## src/rtl/pipe_pkg.sv

```systemverilog
// pipe_pkg: shared types and constants for the generic pipeline stage buffer.
package pipe_pkg;

    // Number of entries held by a stage (0..2).
    typedef logic [1:0] occ_t;

    // Capacity of a stage when the skid slot is built.
    localparam int PIPE_MAX_OCC = 2;

endpackage

```

## src/rtl/pipe_stage_buf_if.sv

```systemverilog
// pipe_stage_buf_if: valid/ready handshake on both sides of a pipeline stage.
// The slave modport is the stage's view; master is the surrounding datapath.
interface pipe_stage_buf_if #(
    parameter int DATA_W = 32
);
    logic              in_valid;
    logic              in_ready;
    logic [DATA_W-1:0] in_data;
    logic              out_valid;
    logic              out_ready;
    logic [DATA_W-1:0] out_data;

    modport master (
        output in_valid, in_data, out_ready,
        input  in_ready, out_valid, out_data
    );

    modport slave (
        input  in_valid, in_data, out_ready,
        output in_ready, out_valid, out_data
    );
endinterface

```

## src/rtl/pipe_slot.sv

```systemverilog
// pipe_slot: one valid + payload register. Priority: reset > clear > load.
// Clear drops the valid bit only; the payload keeps its last value.
module pipe_slot #(
    parameter int                DATA_W     = 32,
    parameter logic [DATA_W-1:0] RESET_DATA = '0
) (
    input  logic              clk,
    input  logic              reset,
    input  logic              clr_i,
    input  logic              ld_i,
    input  logic [DATA_W-1:0] d_i,
    output logic              valid_o,
    output logic [DATA_W-1:0] data_o
);
    logic              valid_q, valid_d;
    logic [DATA_W-1:0] data_q, data_d;

    // Next-state selection for the slot.
    always_comb begin
        valid_d = valid_q;
        data_d  = data_q;
        if (clr_i) begin
            valid_d = 1'b0;
        end else if (ld_i) begin
            valid_d = 1'b1;
            data_d  = d_i;
        end
    end

    // Slot registers with synchronous reset.
    always_ff @(posedge clk) begin
        if (reset) begin
            valid_q <= 1'b0;
            data_q  <= RESET_DATA;
        end else begin
            valid_q <= valid_d;
            data_q  <= data_d;
        end
    end

    assign valid_o = valid_q;
    assign data_o  = data_q;
endmodule

```

## src/rtl/pipe_stage_buf.sv

```systemverilog
// pipe_stage_buf: generic pipeline stage register with valid/ready handshake,
// hazard stall/flush and an optional skid slot.
// Build option: define PIPE_STAGE_SKID_EN to add the second (skid) entry so
// that in_ready is a pure function of registers and the hazard inputs.
module pipe_stage_buf
    import pipe_pkg::*;
#(
    parameter int                DATA_W     = 32,
    parameter logic [DATA_W-1:0] RESET_DATA = '0
) (
    input  logic                   clk,
    input  logic                   reset,
    input  logic                   stall,
    input  logic                   flush,
    pipe_stage_buf_if.slave        bus,
    output occ_t                   occupancy
);
    logic              m_valid;
    logic [DATA_W-1:0] m_data;
    logic              m_ld, m_clr;
    logic [DATA_W-1:0] m_d;

    logic              out_valid, in_ready;
    logic              in_fire, out_fire;

    // A frozen or flushed stage never presents or accepts anything, so the
    // fire terms below are already zero during stall/flush.
    assign out_valid = m_valid & ~stall & ~flush;
    assign out_fire  = out_valid & bus.out_ready;
    assign in_fire   = bus.in_valid & in_ready;

`ifdef PIPE_STAGE_SKID_EN
    logic              s_valid;
    logic [DATA_W-1:0] s_data;
    logic              s_ld, s_clr;

    // Ready only looks at the skid valid: no path from out_ready to in_ready.
    assign in_ready = ~s_valid & ~stall & ~flush;

    // Slot control: skid drains into main first so ordering is preserved;
    // a new entry goes to main when main is free or leaving, else to skid.
    always_comb begin
        m_ld  = 1'b0;
        m_clr = flush;
        m_d   = bus.in_data;
        s_ld  = 1'b0;
        s_clr = flush;
        if (out_fire && s_valid) begin
            m_ld  = 1'b1;
            m_d   = s_data;
            s_clr = 1'b1;
        end else if (in_fire && (!m_valid || out_fire)) begin
            m_ld  = 1'b1;
        end else if (in_fire) begin
            s_ld  = 1'b1;
        end else if (out_fire) begin
            m_clr = 1'b1;
        end
    end

    pipe_slot #(
        .DATA_W     (DATA_W),
        .RESET_DATA (RESET_DATA)
    ) u_skid (
        .clk     (clk),
        .reset   (reset),
        .clr_i   (s_clr),
        .ld_i    (s_ld),
        .d_i     (bus.in_data),
        .valid_o (s_valid),
        .data_o  (s_data)
    );

    assign occupancy = {1'b0, m_valid} + {1'b0, s_valid};
`else
    // Single-entry stage: can take a new payload when empty or draining this
    // cycle, which makes in_ready combinational in out_ready.
    assign in_ready = (~m_valid | bus.out_ready) & ~stall & ~flush;

    // Slot control: load on accept, drop when the entry leaves with no refill.
    always_comb begin
        m_ld  = in_fire;
        m_clr = flush | (out_fire & ~in_fire);
        m_d   = bus.in_data;
    end

    assign occupancy = {1'b0, m_valid};
`endif

    pipe_slot #(
        .DATA_W     (DATA_W),
        .RESET_DATA (RESET_DATA)
    ) u_main (
        .clk     (clk),
        .reset   (reset),
        .clr_i   (m_clr),
        .ld_i    (m_ld),
        .d_i     (m_d),
        .valid_o (m_valid),
        .data_o  (m_data)
    );

    assign bus.in_ready  = in_ready;
    assign bus.out_valid = out_valid;
    assign bus.out_data  = m_data;
endmodule

```

## src/flat_wrapper.sv

```systemverilog
// flat-port wrapper written by rule: the top's interface ports become plain ports
module pipe_stage_buf_flat import pipe_pkg::*;
#(
    parameter int                DATA_W     = 32,
    parameter logic [DATA_W-1:0] RESET_DATA = '0
)
  (clk, reset, stall, flush, occupancy, bus_in_valid, bus_in_data, bus_out_ready, bus_in_ready, bus_out_valid, bus_out_data);
  pipe_stage_buf_if #(.DATA_W(DATA_W)) bus_i ();
  input  logic clk;
  input  logic reset;
  input  logic stall;
  input  logic flush;
  output occ_t occupancy;
  input wire logic [$bits(bus_i.in_valid)-1:0] bus_in_valid;
  input wire logic [$bits(bus_i.in_data)-1:0] bus_in_data;
  input wire logic [$bits(bus_i.out_ready)-1:0] bus_out_ready;
  output wire logic [$bits(bus_i.in_ready)-1:0] bus_in_ready;
  output wire logic [$bits(bus_i.out_valid)-1:0] bus_out_valid;
  output wire logic [$bits(bus_i.out_data)-1:0] bus_out_data;
  assign bus_i.in_valid = bus_in_valid;
  assign bus_i.in_data = bus_in_data;
  assign bus_i.out_ready = bus_out_ready;
  assign bus_in_ready = bus_i.in_ready;
  assign bus_out_valid = bus_i.out_valid;
  assign bus_out_data = bus_i.out_data;
  pipe_stage_buf #(.DATA_W(DATA_W), .RESET_DATA(RESET_DATA)) u_core (.clk(clk), .reset(reset), .stall(stall), .flush(flush), .bus(bus_i), .occupancy(occupancy));
endmodule
```

## config.mk

```make
export PLATFORM = asap7
export DESIGN_NAME = pipe_stage_buf_flat
export DESIGN_NICKNAME = d
export VERILOG_FILES = /design/src/rtl/pipe_pkg.sv /design/src/rtl/pipe_stage_buf_if.sv /design/src/rtl/pipe_slot.sv /design/src/rtl/pipe_stage_buf.sv /design/src/flat_wrapper.sv
export SDC_FILE = /design/constraint.sdc
export NUM_CORES = 1
export LEC_CHECK = 0
export BUFFER_PORTS_ARGS = -buffer_cell BUFx2_ASAP7_75t_R
export CORE_MARGIN = 1
export CORE_UTILIZATION = 30
export CORNER = BC
export CTS_CLUSTER_SIZE = 20
export DETAILED_ROUTE_END_ITERATION = 16
export HOLD_SLACK_MARGIN = 2.0
export PLACE_DENSITY = 0.52
export SETUP_SLACK_MARGIN = 40.0
export SLEW_MARGIN = 20
export SYNTH_ARGS = -nofsm -noshare
export SYNTH_HDL_FRONTEND = slang
export SYNTH_HIERARCHICAL = 1
export SYNTH_MINIMUM_KEEP_SIZE = 0
export SYNTH_SLANG_ARGS = --single-unit
```

## constraint.sdc

```tcl
# times in ps, capacitances in fF
create_clock -name clk -period 360 [get_ports clk]
set_input_delay 90 -clock clk [delete_from_list [all_inputs] [get_ports clk]]
set_output_delay 90 -clock clk [all_outputs]
set_load 2 [all_outputs]
```

==> results.json, run 1 <==
{
  "status": "complete, no violations",
  "hp-class": "reg -> reg",
  "dieHeight_um": 10.2,
  "die_area_um2": 104,
  "yosysWarnings": 34,
  "cp-start-kind": "input pin",
  "port_buffers": 72,
  "fin_setup_tns_ps": 0,
  "grt_first_pass_wirelength_um": 729,
  "cts_root_buffer": "BUFx2",
  "ys_seq_elements": 33,
  "drtAntennaViolNets": 0,
  "ios": 74,
  "place_ws_ps": 118,
  "synth_top_cell_by_area": "DFFHQNx1",
  "finalWirelength_um": 449,
  "required_ps": 270,
  "drc": 0,
  "place_congestion": 0.523,
  "wl_m3_um": 189,
  "synth_top_area_share_pct": 47.7,
  "die_w_um": 10.2,
  "first_global_vias": 1654,
  "fin_crit_sh_pct": 65.1,
  "setup_violations": 0,
  "drt-m2-wl_um": 174,
  "endpoint_kind": "output pin",
  "grt_max_degree": 34,
  "hold_viol": 0,
  "hold_slack_ps": 51.4,
  "syn_inst": 159,
  "diodes": 0,
  "max-cap-violations": 0,
  "fmax_ghz": 4.27,
  "crit_slowest_cell": "OA21x2",
  "cts_hold_buf": 0,
  "ctsResizeCount": 0,
  "initial_core_util_pct": 30.6,
  "tritoncts": "built",
  "dp_hpwl_um": 326,
  "yosys-top-cells-area": "DFFHQNx1 48%, OA211x2 19%, OR3x1 13%",
  "reg2reg_from": "u_core/u_main/valid_o",
  "area_growth_pct": 31.4,
  "drtPass1Iterations": 3,
  "cp_cell_sequence": "BUFx2, NOR2x2, OA21x2, BUFx2",
  "placedInstanceArea_um2": 26.0,
  "wl_m4_um": 59,
  "vias": 1564,
  "clock_latency_ps": 36,
  "grt.overflow.total": 0,
  "core_um2": 66.0,
  "power_per_cell_area_nw_per_um2": 9660,
  "grtUsageTotal_pct": 5.60,
  "synth_area_per_cell_um2": 0.127,
  "ys_seq_area_share_pct": 47.7,
  "top_layer": "M5",
  "cts.sinks": 33,
  "drt-initial-drc-count": 41,
  "fin_skew_ps": 2.29,
  "rsz0062_at_grt": "false",
  "synth_cell_types": 16,
  "syn-num-nets": 197,
  "hold_path.startpoint": "u_core/u_main/data_o[21]",
  "fin_util_pct": 40.2,
  "ir_drop_mv": 2.00,
  "slew_headroom_pct": 59.5,
  "htree_levels": 2,
  "synth_area_um2": 20.2,
  "leakagePower_nw": 16.5,
  "crit_type": "in -> out",
  "cp_common_cell": "BUFx2",
  "fin_ws_ps": 126,
  "drive_gt1_share_pct": 54.4,
  "cts_setup_buffers": 0,
  "vias_per_cell": 5.47,
  "tightest_slew_ps": 129,
  "cts_buffers": 5,
  "clk_pin_slew_ps": 21,
  "rows": 30,
  "cp.arrival_ps": 144,
  "fin_crit_ps": 234,
  "clk_path_buf_depth": 2,
  "fin_nets": 263,
  "startpoint": "stall",
  "routedWlPerCell_um": 1.57,
  "crit_path_max_incr_delay_ps": 16,
  "stdcell_area_um2": 26.5,
  "final_max_slew_viol_count": 0,
  "critPathMaxFanout": 3
}
## critical path: cells and delay by family
| kind | cells | cell delay [ps] |
|---|---|---|
| buf+inv | 2 | 29 |
| compound gates | 1 | 16 |
| simple gates | 1 | 8 |
## Yosys cell counts
master	number
INVx2	1
BUFx3	6
TIELOx1	1
DFFHQNx1	33
OR3x1	31
BUFx6f	3
AND2x2	3
BUFx2	5
OA21x2	3
OA211x2	33
AND3x1	1
AO21x1	1
NOR2x1	1
INVx1	35
NOR2x2	1
INVx3	1
## per-layer routing
layer | GRT usage (%) | vias up
M4 | 4.21 | 41
M2 | 11.3 | 771
M1 | - | 657
M7 | 0 | -
M6 | 0 | 0
M3 | 10.2 | 95
M5 | 2.00 | 0
## metrics by stage
stage	total power [W]	cells
floorplan	0.000174	159
global placement	0.000189	278
detailed placement	0.000189	278
CTS	0.000258	286
global route	0.000265	286
finish	0.000256	286
## registers in the layout, indices dropped and copies added, names as in the netlist
| register | flops |
|---|---|
| u_core/u_main/valid_o | 1 |
| u_core/u_main/data_o | 32 |
## kinds of logic (layout without fill, tap and decap cells)
group           after synthesis  in the layout  share of synthesized area [%]
buf+inv                      51            118                           14.8
compound gates               37             37                           21.0
simple gates                 37             37                           16.3
flops                        33             33                           47.7
other cells                   1              1                          0.217
## worst paths after layout
path                         endpoint  slack [ps]  cells past startpoint
min          u_core/u_main/data_o[21]          51                      2
min reg2reg  u_core/u_main/data_o[21]          51                      2
max                      bus_in_ready         126                      4
max reg2reg  u_core/u_main/data_o[24]         176                      6
## where the power goes
group,total [W],internal [W],switching (W)
Clock,0.0000733,0.0000293,0.0000441
Sequential,0.000145,0.000144,0.00000133
Combinational,0.0000378,0.0000192,0.0000186
Total,0.000256,0.000192,0.0000640
## cells in the final DEF, fill, tap and decap left out, types with 3 or more instances in the layout
cell	Yosys	layout
OA211x2	33	33
OR3x1	31	31
DFFHQNx1	33	33
INVx1	35	35
OA21x2	3	3
BUFx2	5	80
AND2x2	3	3
## cell type report
class	count	area, um^2
Timing Repair Buffer	73	5.34
Multi-Input combinational cell	74	7.54
Tap cell	60	1.75
Fill cell	390	39.5
Tie cell	1	0.0437
Inverter	37	1.66
Sequential cell	33	9.62
Clock buffer	8	0.583
(Power assumes the default switching activity.)
==> inputs of run 2 (changes only) <==
- clock period: 360 -> 230 ps (I/O delays scaled with it)
==> run 2 against run 1 <==
Combinational power grew 58%. Sequential share of layout area shrank 0.30 points. Critical path depth is the same. Global-route usage is essentially flat. Hold slack lost 6.9 ps. Design area grew 0.82%. Die area is the same. Core utilization grew 0.33 points. Critical endpoint unchanged. Sequential cell count is the same. Largest power group unchanged. Via count grew 3.7%. Sequential power grew 57%. Power grew 57%.
==> results.json, run 2 (same netlist as run 1, synthesis figures left out) <==
{
  "routedWlPerCell_um": 1.55,
  "cp.arrival_ps": 126,
  "wl_m4_um": 66,
  "area_growth_pct": 32.5,
  "hold_viol": 0,
  "rsz0062_at_grt": "false",
  "power_per_cell_area_nw_per_um2": 15000,
  "final_max_slew_viol_count": 0,
  "place_congestion": 0.539,
  "fin_nets": 265,
  "fin_setup_tns_ps": 0,
  "largest_register_ffs": 32,
  "drt-m2-wl_um": 166,
  "drtPass1Iterations": 3,
  "first_global_vias": 1641,
  "max-cap-violations": 0,
  "critPathMaxFanout": 5,
  "rows": 30,
  "status": "complete, no violations",
  "dp_hpwl_um": 320,
  "min_path_cells": 3,
  "port_buffers": 72,
  "vias": 1622,
  "drive_gt1_share_pct": 55.7,
  "drc": 0,
  "finalWirelength_um": 445,
  "vias_per_cell": 5.63,
  "grtUsageTotal_pct": 5.58,
  "r2r_cells": 6,
  "initial_core_util_pct": 30.6,
  "wl_m3_um": 182,
  "power_w": 0.000402,
  "clk_path_buf_depth": 2,
  "cts_root_buffer": "BUFx2",
  "drtAntennaViolNets": 0,
  "required_ps": 173,
  "die_area_um2": 104,
  "final_common_cell": "BUFx2",
  "tightest_slew_ps": 76.4,
  "drt-initial-drc-count": 23,
  "endpoint_kind": "output pin",
  "grt.overflow.total": 0,
  "hp-class": "in -> reg",
  "diodes": 0,
  "tritoncts": "built",
  "core_um2": 66.0,
  "fin_crit_ps": 183,
  "nFillCells": 371,
  "leakagePower_nw": 16.7,
  "htree_levels": 2,
  "grt_first_pass_wirelength_um": 723,
  "cp-start-kind": "flip-flop",
  "fin_skew_ps": 2.65,
  "grt_max_degree": 34,
  "ir_drop_mv": 2.67,
  "clk_pin_slew_ps": 21,
  "fin_crit_sh_pct": 79.6,
  "cts_buffers": 5,
  "clock_latency_ps": 37,
  "fmax_ghz": 5.46,
  "dieHeight_um": 10.2,
  "setup_violations": 0,
  "die_w_um": 10.2,
  "cts.sinks": 33,
  "final_cell_mix": "79 x BUFx2, 33 x OA211x2, 33 x INVx1, 33 x DFFHQNx1, 31 x OR3x1",
  "slew_headroom_pct": 76.1,
  "crit_type": "reg -> out",
  "ios": 74
}
run 2: changes by cell type in the layout (fill, tap and decap cells not counted):
cell / previous run / this run
BUFx2: 80 / 79
BUFx3: 1 / 4
INVx1: 35 / 33
INVx2: 1 / 3
run 2: area by class of cell:
| type | count | area [um^2] | share of cell area (%) |
|---|---|---|---|
| tie cells | 1 | 0.0437 | 0.163 |
| multi-input cells | 74 | 7.54 | 28.2 |
| repair buffers | 75 | 5.53 | 20.7 |
| clock buffers | 8 | 0.583 | 2.18 |
| well taps | 60 | 1.75 | 6.54 |
| flip-flops and latches | 33 | 9.62 | 36.0 |
| inverters | 37 | 1.69 | 6.32 |
run 2: report_power, final:
group / internal [W] / total (W) / switching (W)
registers: 0.000225 / 0.000227 / 0.00000207
logic: 0.0000306 / 0.0000599 / 0.0000293
clock network: 0.0000458 / 0.000114 / 0.0000687
total: 0.000302 / 0.000402 / 0.000100
run 2: final timing paths:
check,start,slack (ps),endpoint
setup reg to reg,u_core/u_main/valid_o,49,u_core/u_main/data_o[11]
setup / recovery,u_core/u_main/valid_o,47,bus_in_ready
hold reg to reg,u_core/u_main/data_o[23],51,u_core/u_main/data_o[23]
hold / removal,bus_in_data[27],45,u_core/u_main/data_o[27]
run 2: what timing repair did:
item                       4_1_cts  5_1_grt
setup buffers                    0        1
setup endpoints to repair        1        1
gates resized for setup          1        2
cloned                           0        0
hold buffers                     0        0
run 2: metrics by stage:
step                      setup slack [ps]  util (%)  hold WS [ps]  instances  cell area, um^2
after floorplan                       55.6         -          55.1        159             20.2
after global placement                23.2      39.4          51.2        279             26.0
after detailed placement              22.3      39.4          51.2        279             26.0
after CTS                             42.1      40.3          43.4        287             26.6
after global routing                  40.7      40.5          41.8        288             26.8
final                                 46.8      40.5          44.5        288             26.8
run 2: routing by layer:
metal,track usage [%],vias to the layer above,share of wire [%]
M7,0,-,0
M6,0,0,0
M5,2.42,0,6.5
M4,4.33,43,15
M3,9.63,115,41
M2,11.4,803,37
M1,-,661,-
run 2: worst max-delay path, cell delays in order, from the launching register on:
cell      delay, ps
DFFHQNx1         40
INVx2            12
INVx2             6
OA21x2           16
BUFx3            13
==> inputs of run 3 (changes only) <==
- PLACE_DENSITY: 0.52 -> 0.54
- clock period: 230 -> 160 ps (I/O delays scaled with it)
==> run 3 against run 2 <==
Sequential share of layout area is 4.3 points lower. Clock power up 54%. Clock skew shrank 0.71 ps. Via count up 7.7%. The run now ends with setup timing unresolved.
==> results.json, run 3 (same netlist as run 1, synthesis figures left out) <==
{
  "placedInstanceArea_um2": 27.0,
  "grt_max_degree": 34,
  "htree_levels": 2,
  "cp-start-kind": "flip-flop",
  "cp.arrival_ps": 125,
  "dieHeight_um": 10.2,
  "endpoint_kind": "output pin",
  "hold_path.startpoint": "bus_in_data[27]",
  "hp-class": "in -> reg",
  "cts_root_buffer": "BUFx2",
  "port_buffers": 72,
  "drc": 0,
  "crit_type": "reg -> out",
  "rows": 30,
  "path_buf_inv": 3,
  "crit_slowest_cell": "DFFHQNx1",
  "multiInputGateArea_um2": 8.08,
  "rrSetupSlack_ps": -4,
  "register_area_um2": 9.62,
  "cts.sinks": 33,
  "fin_crit_sh_pct": 103,
  "fin_util_pct": 46.0,
  "required_ps": 120,
  "setup_violations": 30,
  "place_congestion": 0.537,
  "tritoncts": "built",
  "grt_first_pass_wirelength_um": 793,
  "violations": "setup timing",
  "r2r-end": "u_core/u_main/data_o[27]",
  "cts_buffers": 5,
  "final_cell_mix": "51 x BUFx3, 44 x BUFx2, 33 x OA211x2, 33 x INVx1, 33 x DFFHQNx1",
  "critPathMaxFanout": 5,
  "status": "finished with violations",
  "fin_cells": 314,
  "fin_nets": 291,
  "min_path_cells": 3,
  "cp_cell_sequence": "INVx2, INVx2, OA21x2, BUFx3",
  "power_per_cell_area_nw_per_um2": 20300,
  "largest_register_ffs": 32,
  "final_max_slew_viol_count": 0,
  "leakagePower_nw": 21.2,
  "tightest_slew_ps": 35.6,
  "die_w_um": 10.2,
  "core_um2": 66.0,
  "hold_end": "u_core/u_main/data_o[27]",
  "drtPass1Iterations": 3,
  "rsz0062_at_grt": "true",
  "place_ws_ps": -11.2,
  "clk_path_buf_depth": 2,
  "cp_common_cell": "INVx2",
  "fmax_ghz": 6.05,
  "fin_crit_ps": 165,
  "slew_headroom_pct": 88.9,
  "cp_top_family": "flip-flops",
  "drt-initial-drc-count": 26,
  "ios": 74,
  "grtUsageTotal_pct": 6.26,
  "clock_latency_ps": 36,
  "hold_viol": 0,
  "vias": 1747,
  "vias_per_cell": 5.56,
  "stdcell_area_um2": 30.4,
  "drtAntennaViolNets": 0,
  "fin_ws_ps": -5.21,
  "area_growth_pct": 50.4,
  "diodes": 0,
  "drive_gt1_share_pct": 60.6,
  "r2r_cells": 7,
  "hold_slack_ps": 26.1,
  "fin_skew_ps": 1.95,
  "nFillCells": 377,
  "routedWlPerCell_um": 1.62,
  "ir_drop_mv": 3.51,
  "dp_hpwl_um": 343,
  "reg2reg_from": "u_core/u_main/valid_o",
  "grt.overflow.total": 0,
  "dp.cells": 286,
  "initial_core_util_pct": 30.6,
  "crit_path_max_incr_delay_ps": 40,
  "first_global_vias": 1724,
  "finalWirelength_um": 510,
  "max-cap-violations": 0,
  "die_area_um2": 104,
  "final_common_cell": "BUFx3",
  "clk_pin_slew_ps": 21
}
run 3: metrics by stage:
step | power, W | TNS [ps]
3_5_place_dp | 0.000433 | -320
5_1_grt | 0.000634 | -248
3_3_place_gp | 0.000434 | -321
4_1_cts | 0.000616 | -65.9
2_1_floorplan | 0.000394 | 0
6_report | 0.000616 | -63.7
run 3: repair_timing:
item                       4_1_cts  5_1_grt
hold buffers                     0        0
setup endpoints to repair       68       68
gates cloned                     6        0
setup buffers                    6        8
gates resized for setup         45        1
pin swaps                        5        8
run 3: layout make-up:
class / count / area share, %
flip-flops and latches: 33 / 31.7
repair buffers: 98 / 28.1
multi-input cells: 77 / 26.6
well taps: 60 / 5.76
inverters: 37 / 5.62
clock buffers: 7 / 1.82
clock inverters: 1 / 0.240
tie cells: 1 / 0.144
run 3: how the worst max path moves through the flow:
stage / endpoint / start / depth (start not counted) / slack, ps
final: bus_in_ready / u_core/u_main/valid_o / 4 / -5
after global routing: bus_in_ready / u_core/u_main/valid_o / 4 / -12
after CTS: bus_in_ready / u_core/u_main/valid_o / 4 / -6
after detailed placement: u_core/u_main/data_o[29] / stall / 7 / -11
after global placement: u_core/u_main/data_o[15] / bus_out_ready / 6 / -11
after floorplan: u_core/u_main/data_o[18] / u_core/u_main/valid_o / 6 / 2
run 3: tightest hold or removal path: stages:
cell and delay [ps]:
BUFx2 11, AND3x1 10, OA21x2 15
run 3: layer usage:
| metal | routed length, um | track usage (%) | share of wire, % | vias up |
|---|---|---|---|---|
| M1 | - | - | - | 716 |
| M2 | 200 | 13.2 | 39 | 885 |
| M3 | 216 | 11.2 | 42 | 106 |
| M4 | 64 | 4.21 | 13 | 40 |
| M5 | 27 | 2.29 | 5.3 | 0 |
| M6 | 0 | 0 | 0 | 0 |
| M7 | 0 | 0 | 0 | - |
run 3: where the power goes:
part | internal [W] | switching (W) | total (W)
logic | 0.0000643 | 0.0000487 | 0.000113
registers | 0.000324 | 0.00000294 | 0.000326
clock network | 0.0000683 | 0.000108 | 0.000176
total | 0.000456 | 0.000160 | 0.000616
